## src/rtl/sw_event_queue.sv

```systemverilog
// rtl/sw_event_queue.sv - switch level-change detector with lowest-index-first event FIFO
module sw_event_queue #(
    parameter int NSW    = 18,
    parameter int IDX_W  = 5,
    parameter int DEPTH  = 8,
    parameter int ADDR_W = 3
) (
    input  logic              clk,
    input  logic              rst_n,
    input  logic [NSW-1:0]    sw_clean,
    output logic              evt_valid,
    input  logic              evt_ready,
    output logic [IDX_W-1:0]  evt_id,
    output logic              evt_level,
    output logic [ADDR_W:0]   evt_count,
    output logic [NSW-1:0]    sw_level,
    output logic              coalesced,
    input  logic              clr_flags
);

    localparam int              ENT_W     = IDX_W + 1;
    localparam logic [ADDR_W:0] DEPTH_CNT = (ADDR_W + 1)'(DEPTH);

    logic [NSW-1:0]    sw_level_q,  sw_level_d;
    logic [NSW-1:0]    pending_q,   pending_d;
    logic              coalesced_q, coalesced_d;
    logic [ENT_W-1:0]  mem_q [DEPTH];
    logic [ENT_W-1:0]  mem_d [DEPTH];
    logic [ADDR_W-1:0] wr_ptr_q, wr_ptr_d;
    logic [ADDR_W-1:0] rd_ptr_q, rd_ptr_d;
    logic [ADDR_W:0]   count_q,  count_d;

    logic [NSW-1:0]    chg;
    logic [NSW-1:0]    grant_onehot;
    logic [IDX_W-1:0]  lowest_idx;
    logic              lowest_level;
    logic              any_pending;
    logic              pop;
    logic              push_ok;
    logic              push;
    logic              coalesce_hit;
    logic [ENT_W-1:0]  head;

    // Change detection and lowest-index arbitration over the pending mask
    always_comb begin
        chg          = sw_clean ^ sw_level_q;
        pop          = (count_q != '0) && evt_ready;
        push_ok      = (count_q < DEPTH_CNT) || pop;
        any_pending  = |pending_q;
        lowest_idx   = '0;
        lowest_level = 1'b0;
        // Scan downward so the last hit, the lowest set index, wins
        for (int i = NSW - 1; i >= 0; i--) begin
            if (pending_q[i]) begin
                lowest_idx   = IDX_W'(i);
                lowest_level = sw_level_q[i];
            end
        end
        push         = any_pending && push_ok;
        grant_onehot = push ? (NSW'(1) << lowest_idx) : '0;
    end

    // Pending mask, registered levels and the sticky coalesce flag
    always_comb begin
        sw_level_d   = sw_clean;
        // A fresh change on the bit being granted re-arms it for a later event
        pending_d    = (pending_q & ~grant_onehot) | chg;
        coalesce_hit = |(chg & pending_q & ~grant_onehot);
        coalesced_d  = coalesced_q;
        if (clr_flags) begin
            coalesced_d = 1'b0;
        end
        if (coalesce_hit) begin
            coalesced_d = 1'b1;
        end
    end

    // FIFO storage, pointers and occupancy; push and pop may share a cycle even when full
    always_comb begin
        mem_d    = mem_q;
        wr_ptr_d = wr_ptr_q;
        rd_ptr_d = rd_ptr_q;
        count_d  = count_q;
        if (push) begin
            mem_d[wr_ptr_q] = {lowest_idx, lowest_level};
            wr_ptr_d        = wr_ptr_q + ADDR_W'(1);
        end
        if (pop) begin
            rd_ptr_d = rd_ptr_q + ADDR_W'(1);
        end
        case ({push, pop})
            2'b10:   count_d = count_q + (ADDR_W + 1)'(1);
            2'b01:   count_d = count_q - (ADDR_W + 1)'(1);
            default: count_d = count_q;
        endcase
    end

    // State registers; reset discards queued events and pending changes at once
    always_ff @(posedge clk or negedge rst_n) begin
        if (!rst_n) begin
            sw_level_q  <= '0;
            pending_q   <= '0;
            coalesced_q <= 1'b0;
            wr_ptr_q    <= '0;
            rd_ptr_q    <= '0;
            count_q     <= '0;
            for (int i = 0; i < DEPTH; i++) begin
                mem_q[i] <= '0;
            end
        end else begin
            sw_level_q  <= sw_level_d;
            pending_q   <= pending_d;
            coalesced_q <= coalesced_d;
            wr_ptr_q    <= wr_ptr_d;
            rd_ptr_q    <= rd_ptr_d;
            count_q     <= count_d;
            for (int i = 0; i < DEPTH; i++) begin
                mem_q[i] <= mem_d[i];
            end
        end
    end

    // Fall-through head: outputs depend only on registered state, never on evt_ready
    always_comb begin
        head      = mem_q[rd_ptr_q];
        evt_valid = (count_q != '0);
        evt_id    = head[ENT_W-1:1];
        evt_level = head[0];
        evt_count = count_q;
        sw_level  = sw_level_q;
        coalesced = coalesced_q;
    end

endmodule
```

## config.mk

```make
export PLATFORM = ihp-sg13g2
export DESIGN_NAME = sw_event_queue
export DESIGN_NICKNAME = d
export VERILOG_FILES = /design/src/rtl/sw_event_queue.sv
export SDC_FILE = /design/constraint.sdc
export NUM_CORES = 1
export LEC_CHECK = 0
export BUFFER_PORTS_ARGS = -buffer_cell sg13g2_buf_2
export CAP_MARGIN = 20
export CORE_ASPECT_RATIO = 0.75
export CORE_MARGIN = 20
export CORE_UTILIZATION = 30
export CTS_CLUSTER_SIZE = 7
export DETAILED_ROUTE_END_ITERATION = 16
export PLACE_DENSITY = 0.51
export SLEW_MARGIN = 20
export SYNTH_ARGS = -nofsm -noshare
export SYNTH_HDL_FRONTEND = slang
export SYNTH_SLANG_ARGS = --single-unit
export TNS_END_PERCENT = 5
```

## constraint.sdc

```tcl
create_clock -name clk -period 3.3 [get_ports clk]
set_input_delay 0.495 -clock clk [delete_from_list [all_inputs] [get_ports clk]]
set_output_delay 0.495 -clock clk [all_outputs]
set_load 0.03 [all_outputs]
```

==> results of run 1 <==
[worst register-to-register path, stage delays in order, from the launching register on]
cell and delay (ns):
dfrbpq_1 0.23, nor4_2 0.32, nand4_1 0.26, o21ai_1 0.30, nor2_1 0.14, nand2_1 0.27
mux2_1 0.22
[power by group]
part / total, mW / internal, mW / switching (mW)
logic: 0.825 / 0.441 / 0.384
clock network: 1.08 / 0.726 / 0.351
registers: 1.93 / 1.81 / 0.119
total: 3.83 / 2.97 / 0.854
[through the flow]
step	utilization	setup slack, ns	hold WS (ns)	area (um2)	std cells
5_1_grt	0.345	1.25	0.252	9850	508
3_3_place_gp	0.319	1.50	0.275	9100	490
2_1_floorplan	-	1.62	0.262	8900	448
3_5_place_dp	0.319	1.46	0.280	9100	490
6_report	0.345	1.44	0.288	9850	508
4_1_cts	0.345	1.40	0.277	9850	508
[placed cells by master, fill, tap and decap left out, types with 5 or more instances in the layout]
master / netlist / final
dfrbpq_1: 95 / 95
buf_2: 10 / 52
o21ai_1: 46 / 46
nand2_1: 40 / 40
mux2_1: 34 / 34
buf_1: 13 / 26
nor2_1: 20 / 20
xnor2_1: 19 / 19
nor2b_1: 16 / 16
buf_16: 0 / 16
inv_1: 14 / 15
mux4_1: 12 / 12
nand2b_1: 12 / 12
nand3_1: 12 / 12
a21oi_1: 12 / 12
xor2_1: 9 / 9
nor4_1: 6 / 6
a21o_1: 6 / 6
nand4_1: 6 / 6
a22oi_1: 6 / 6
mux2_2: 6 / 6
a221oi_1: 5 / 5
or2_1: 5 / 5
and2_1: 5 / 5
[how the worst max path moves through the flow]
stage                       endpoint  cells after the start  slack [ns]               startpoint
2_1_floorplan              evt_id[0]                      4        1.62  rd_ptr_q[0]$_DFFE_PN0P_
3_3_place_gp   coalesced$_DFFE_PN0P_                      8        1.50                evt_ready
3_5_place_dp   mem_q[20]$_DFFE_PN0P_                      6        1.46   pending_q[1]$_DFF_PN0_
4_1_cts                    evt_id[0]                      4        1.40  rd_ptr_q[0]$_DFFE_PN0P_
5_1_grt        mem_q[23]$_DFFE_PN0P_                      6        1.25   pending_q[1]$_DFF_PN0_
6_report                   evt_id[0]                      4        1.44  rd_ptr_q[0]$_DFFE_PN0P_
[per-layer routing]
layer | vias to the layer above | GRT usage | part of all wire
Metal2 | 1602 | 0.107 | 0.46
Metal3 | 30 | 0.0985 | 0.53
Metal1 | 1766 | - | -
Metal5 | - | 0 | 0
Metal4 | 0 | 0 | 0.011
[layout make-up]
type,instances,area [um2]
Clock buffer,17,749
Clock inverter,1,5.44
Fill cell,1780,18700
Inverter,14,76.2
Multi-Input combinational cell,303,3710
Sequential cell,95,4650
Timing Repair Buffer,78,660
[cell families (layout without fill, tap and decap cells)]
family,after synthesis,in the layout,share of synthesized area
AND/OR/NAND/NOR,148,148,0.153
XOR/XNOR,28,28,0.0457
buffers and inverters,50,110,0.0608
AO/OA/AOI/OAI,75,75,0.0832
multiplexers,52,52,0.134
flip-flops,95,95,0.523
[sequential cells by signal, indices dropped and copies added, names as in the netlist]
| signal | flops |
|---|---|
| rd_ptr_q | 3 |
| sw_level | 18 |
| coalesced | 1 |
| mem_q | 48 |
| wr_ptr_q | 3 |
| evt_count | 4 |
| pending_q | 18 |
==> flow_summary.toml, run 1 <==
[logic_synthesis]
syn_inst = 448
syn_area_per_cell_um2 = 19.9
synth_top_area_frac = 0.523
synth.most_common_cell = "dfrbpq_1"
seq_area_frac_synth = 0.523
ys_warn_count = 1
synth.area.top_cells = "dfrbpq_1 52%, mux2_1 6.9%, mux4_1 5.1%, o21ai_1 4.7%, nand2_1 3.3%"
yosysUniqueCellTypes = 34
synth_ff_type = "dfrbpq_1"
synthesis.nets = 470
synth-seq-cells = 95
syn-cell-area_um2 = 8900
netlist_top_cells_count = "95 x dfrbpq_1, 46 x o21ai_1, 40 x nand2_1"
synth_top_cell_by_area = "dfrbpq_1"

[clocking]
cts_root_buf = "buf_8"
cts_buffers = 17
clkTransAtPathRegs_ns = 0.03
clk_latency_ns = 0.30
hold_buffers = 0
postCtsSetupRepairBufs = 0
htreeDepth = 4
cts_tree = "built"
clock-sinks = 95
clockBufferDepth = 2
cts_resized = 0

[setup_path]
r2r_setup_slack_ns = 1.44
critPathMaxStageDelay_ns = 0.31
worst_ep_arrival_time_ns = 1.37
path_cells = "buf_1, mux4_1, mux2_1, buf_2"
r2r_end = "mem_q[23]$_DFFE_PN0P_"
worstReg2RegStart = "pending_q[1]$_DFF_PN0_"
worstSetupEndpointType = "primary output"
path_delay_family = "multiplexers"
r2r_cells = 6
critPathBufInv = 2
crit_fanout = 7
cp_slowest_cell = "mux4_1"
critPathKind = "reg -> out"
worst_ep_required_time_ns = 2.80
critPathLaunchType = "flip-flop"

[global_routing]
grt_overflow = 0
grt_pass1_wl_um = 26400
antenna_found_initial = 0
grt_max_degree = 17
first_global_vias = 3787
gr-usage-all-layers = 0.0513

[placement]
gp_congestion = 0.493
hpwl_um = 13000
portBuffers = 51

[timing]
period_share = 0.564
relSlewSlack = 0.800
setup_viol = 0
drv_fanout = 1
worstMarginPinSlew_ns = 0.501
period_minus_slack_ns = 1.86
rsz0062_at_grt = "false"
hold_viol = 0
finalClockSkew_ns = 0.00923
tns_ns = 0
slew_viol_final = 0
fmax_ghz = 0.537

[power_and_ir_drop]
p_leak_nw = 1230
total_power_mw = 3.83
power.density_nw_per_um2 = 389
peakVddDrop_mv = 3.40

[layout]
final_layout_size_suffix_gt1_frac = 0.171
area_growth_pct = 10.7
n_antenna_cell = 0
nets = 531

[floorplan]
die_area_um2 = 45200
nWellTaps = 0
core_area_um2 = 28500
die_h_um = 189
start_util = 0.312
die_x_um = 239
rows = 38
ioPinCount = 52

[route]
wl_per_cell_um = 33.4
via_count = 3398
wl_metal2_um = 7810
dr_wl_metal3_um = 8990
drc = 0
drt-pass1-iter-count = 4
viasPerCell = 6.69
metal4RoutedLength_um = 186
first_iter_violations = 116
wl_um = 17000
postRouteAntennaNets = 0

[hold_path]
whs_path_depth = 2
min_path_type = "reg -> reg"
hold_path_startpoint = "mem_q[45]$_DFFE_PN0P_"
min_to = "mem_q[45]$_DFFE_PN0P_"

[status]
status = "finished with violations"
violations = "fanout limit"

[flow_run]
maxCapViolations = 0
Power figures use the tool's default switching activity.
==> inputs of run 2 (changes only) <==
--- a/config.mk
+++ b/config.mk
@@ -5,6 +5,7 @@
 export SDC_FILE = /design/constraint.sdc
 export NUM_CORES = 1
 export LEC_CHECK = 0
+export ABC_AREA = 1
 export BUFFER_PORTS_ARGS = -buffer_cell sg13g2_buf_2
 export CAP_MARGIN = 20
 export CORE_ASPECT_RATIO = 0.75
@@ -12,7 +13,7 @@
 export CORE_UTILIZATION = 30
 export CTS_CLUSTER_SIZE = 7
 export DETAILED_ROUTE_END_ITERATION = 16
-export PLACE_DENSITY = 0.51
+export PLACE_DENSITY = 0.53
 export SLEW_MARGIN = 20
 export SYNTH_ARGS = -nofsm -noshare
 export SYNTH_HDL_FRONTEND = slang
==> constraint.sdc (replaced) <==
create_clock -name clk -period 1.6 [get_ports clk]
set_input_delay 0.24 -clock clk [delete_from_list [all_inputs] [get_ports clk]]
set_output_delay 0.24 -clock clk [all_outputs]
set_load 0.03 [all_outputs]
==> run 2 against run 1 <==
Compared with the run above:
- the run still ends with fanout limit unresolved
- register-to-register slack worse by 1.4 ns
- sequential cell count unchanged
- clock power is 110% higher
- global-route usage grew 0.29 points
- hold slack got worse by 0.25 ns
- cell area increased by 6.4%
- first-iteration DRC count rose by 16%
- critical path depth rose by 9
==> flow_summary.toml, run 2 <==
[timing]
tns_ns = 0
fmax_ghz = 0.639
hold_viol = 0
worstMarginPinSlew_ns = 0.255
period_share = 0.978
period_minus_slack_ns = 1.56
relSlewSlack = 0.898
worst_slack_ns = 0.0352
slew_viol_final = 0
finalClockSkew_ns = 0.00309
setup_viol = 0
rsz0062_at_grt = "true"
drv_fanout = 1

[power_and_ir_drop]
p_sw_mw = 2.30
p_int_mw = 6.37
sequentialPowerShare = 0.496
combPwrFrac = 0.248
pwr-share-clk = 0.256
total_power_mw = 8.67
peakVddDrop_mv = 21.5
swShare = 0.265
power.density_nw_per_um2 = 828
p_leak_nw = 1150

[placement]
portBuffers = 51
pre_cts_slack_ns = -0.0421
hpwl_um = 13900
gp_congestion = 0.504
placedInstanceArea_um2 = 9530
dpl.cell_count = 635

[layout]
layout_common_cells = "89 x dfrbpq_1, 65 x buf_1, 63 x inv_1"
nets = 687
n_antenna_cell = 0
final_layout_size_suffix_gt1_frac = 0.209
final_area_um2 = 10500
mostFrequentLayoutCell = "dfrbpq_1"
stdcell_count = 664
largest_register_ffs = 48
regMostFlops = "mem_q"
area_growth_pct = 21.5

[route]
wl_per_cell_um = 26.3
drc = 0
wl_um = 17400
first_iter_violations = 134
metal4RoutedLength_um = 92
dr_wl_metal3_um = 8670
topRoutingLayerUsed = "Metal4"
wl_metal2_um = 8680
via_count = 3958
drt-pass1-iter-count = 4
viasPerCell = 5.96
postRouteAntennaNets = 0

[logic_synthesis]
netlist_top_cells_count = "95 x dfrbpq_1, 64 x inv_1, 53 x nand2_1, 53 x nor2_1, 51 x a21oi_1"
synthesis.nets = 555
yosysUniqueCellTypes = 30
syn_area_per_cell_um2 = 16.2
synth.area.top_cells = "dfrbpq_1 54%, a21oi_1 5.4%, xnor2_1 4.5%, nand2_1 4.5%, nor2_1 4.5%"
synth_top_cell_by_area = "dfrbpq_1"
synth_ff_type = "dfrbpq_1"
synth.most_common_cell = "dfrbpq_1"
synth-seq-cells = 95
synth_top_area_frac = 0.540
syn-cell-area_um2 = 8620
syn_inst = 533
ys_warn_count = 1
seq_area_frac_synth = 0.540

[setup_path]
worst_ep_required_time_ns = 1.77
cp_slowest_cell = "nand4_1"
path_delay_family = "simple AND/OR/NAND/NOR gates"
critPathLaunchType = "flip-flop"
critPathBufInv = 0
crit_fanout = 8
worstSetupEndpointType = "flip-flop"
worst_ep_arrival_time_ns = 1.74
critPathMaxStageDelay_ns = 0.21
critPathKind = "reg -> reg"
path_cells = "nor2_2, o21ai_1, nand2_1, nand2_1, a21o_1, a21oi_2, nand4_1, nand3_1, nand3_1, nor2_2, nand2_2, nor2_2, nand3_1"

[clocking]
clkTransAtPathRegs_ns = 0.03
clk_latency_ns = 0.30
htreeDepth = 4
hold_buffers = 0
clockBufferDepth = 2
cts_root_buf = "buf_8"
clock-sinks = 95
cts_tree = "built"
cts_buffers = 17

[global_routing]
grt_overflow = 0
grt_max_degree = 17
first_global_vias = 4288
grt_pass1_wl_um = 27300
antenna_found_initial = 0
gr-usage-all-layers = 0.0542

[status]
status = "finished with violations"
violations = "fanout limit"

[flow_run]
maxCapViolations = 0

[floorplan]
die_x_um = 236
core_area_um2 = 28100
die_h_um = 187
die_area_um2 = 44000
nWellTaps = 0
start_util = 0.307
ioPinCount = 52
rows = 38

[hold_path]
min_path_type = "in -> reg"
==> run 2: cell types whose count changed after synthesis, sizes merged, moves of 8 or more <==
cell,change
buf,-14
nor2,+43
nand3,+18
a21oi,+40
xnor2,+8
xor2,-8
o21ai,-16
nor2b,-12
nor4,-10
nand2,+17
inv,+52
mux4,-12
mux2,-34
==> run 2: worst paths after layout <==
path	start	end	slack (ns)	cells past startpoint
min in group asynchronous	rst_n	pending_q[3]$_DFF_PN0_	0.18	1
max in group asynchronous	rst_n	mem_q[18]$_DFFE_PN0P_	0.96	3
max	pending_q[12]$_DFF_PN0_	coalesced$_DFFE_PN0P_	0.04	13
min	sw_clean[7]	sw_level[7]$_DFF_PN0_	0.04	1
max reg2reg	pending_q[12]$_DFF_PN0_	coalesced$_DFFE_PN0P_	0.04	13
min reg2reg	wr_ptr_q[0]$_DFFE_PN0P_	wr_ptr_q[0]$_DFFE_PN0P_	0.30	1
==> run 2: cell type report <==
type / count / area [um2]
fillers: 1802 / 17600
clock buffers: 17 / 749
flip-flops and latches: 95 / 4660
multi-input cells: 350 / 3480
inverters: 66 / 374
repair buffers: 135 / 1200
clock inverters: 1 / 5.44
==> run 2: repair_timing <==
action / 4_1_cts / 5_1_grt
setup buffers: 0 / 11
endpoints found under the setup margin: 3 / 23
pin swaps: 1 / 9
gates resized for setup: 1 / 29
==> run 2: power groups by stage <==
stage	clock, mW	combinational (mW)	sequential [mW]
floorplan	0	1.33	4.27
global placement	0	2.07	4.30
detailed placement	0	2.10	4.32
CTS	2.25	2.11	4.30
global route	2.33	2.40	4.35
finish	2.22	2.15	4.30
==> run 2: cell families after synthesis <==
group,Yosys count,synth area share
buf+inv,88,0.0652
flops,95,0.540
simple gates,202,0.201
compound gates,114,0.134
mux,6,0.0126
xor+xnor,28,0.0471
==> run 2: per-stage QoR <==
step,utilization,hold WS (ns)
3_5_place_dp,0.340,0.291
3_3_place_gp,0.340,0.285
4_1_cts,0.367,0.0198
6_report,0.373,0.0406
5_1_grt,0.373,0.0112
2_1_floorplan,-,0.272
==> run 2: metal layers <==
metal   global-route usage  up-vias
Metal5                   0        -
Metal4                   0        0
Metal1                   -     2101
Metal2               0.119     1831
Metal3              0.0997       26
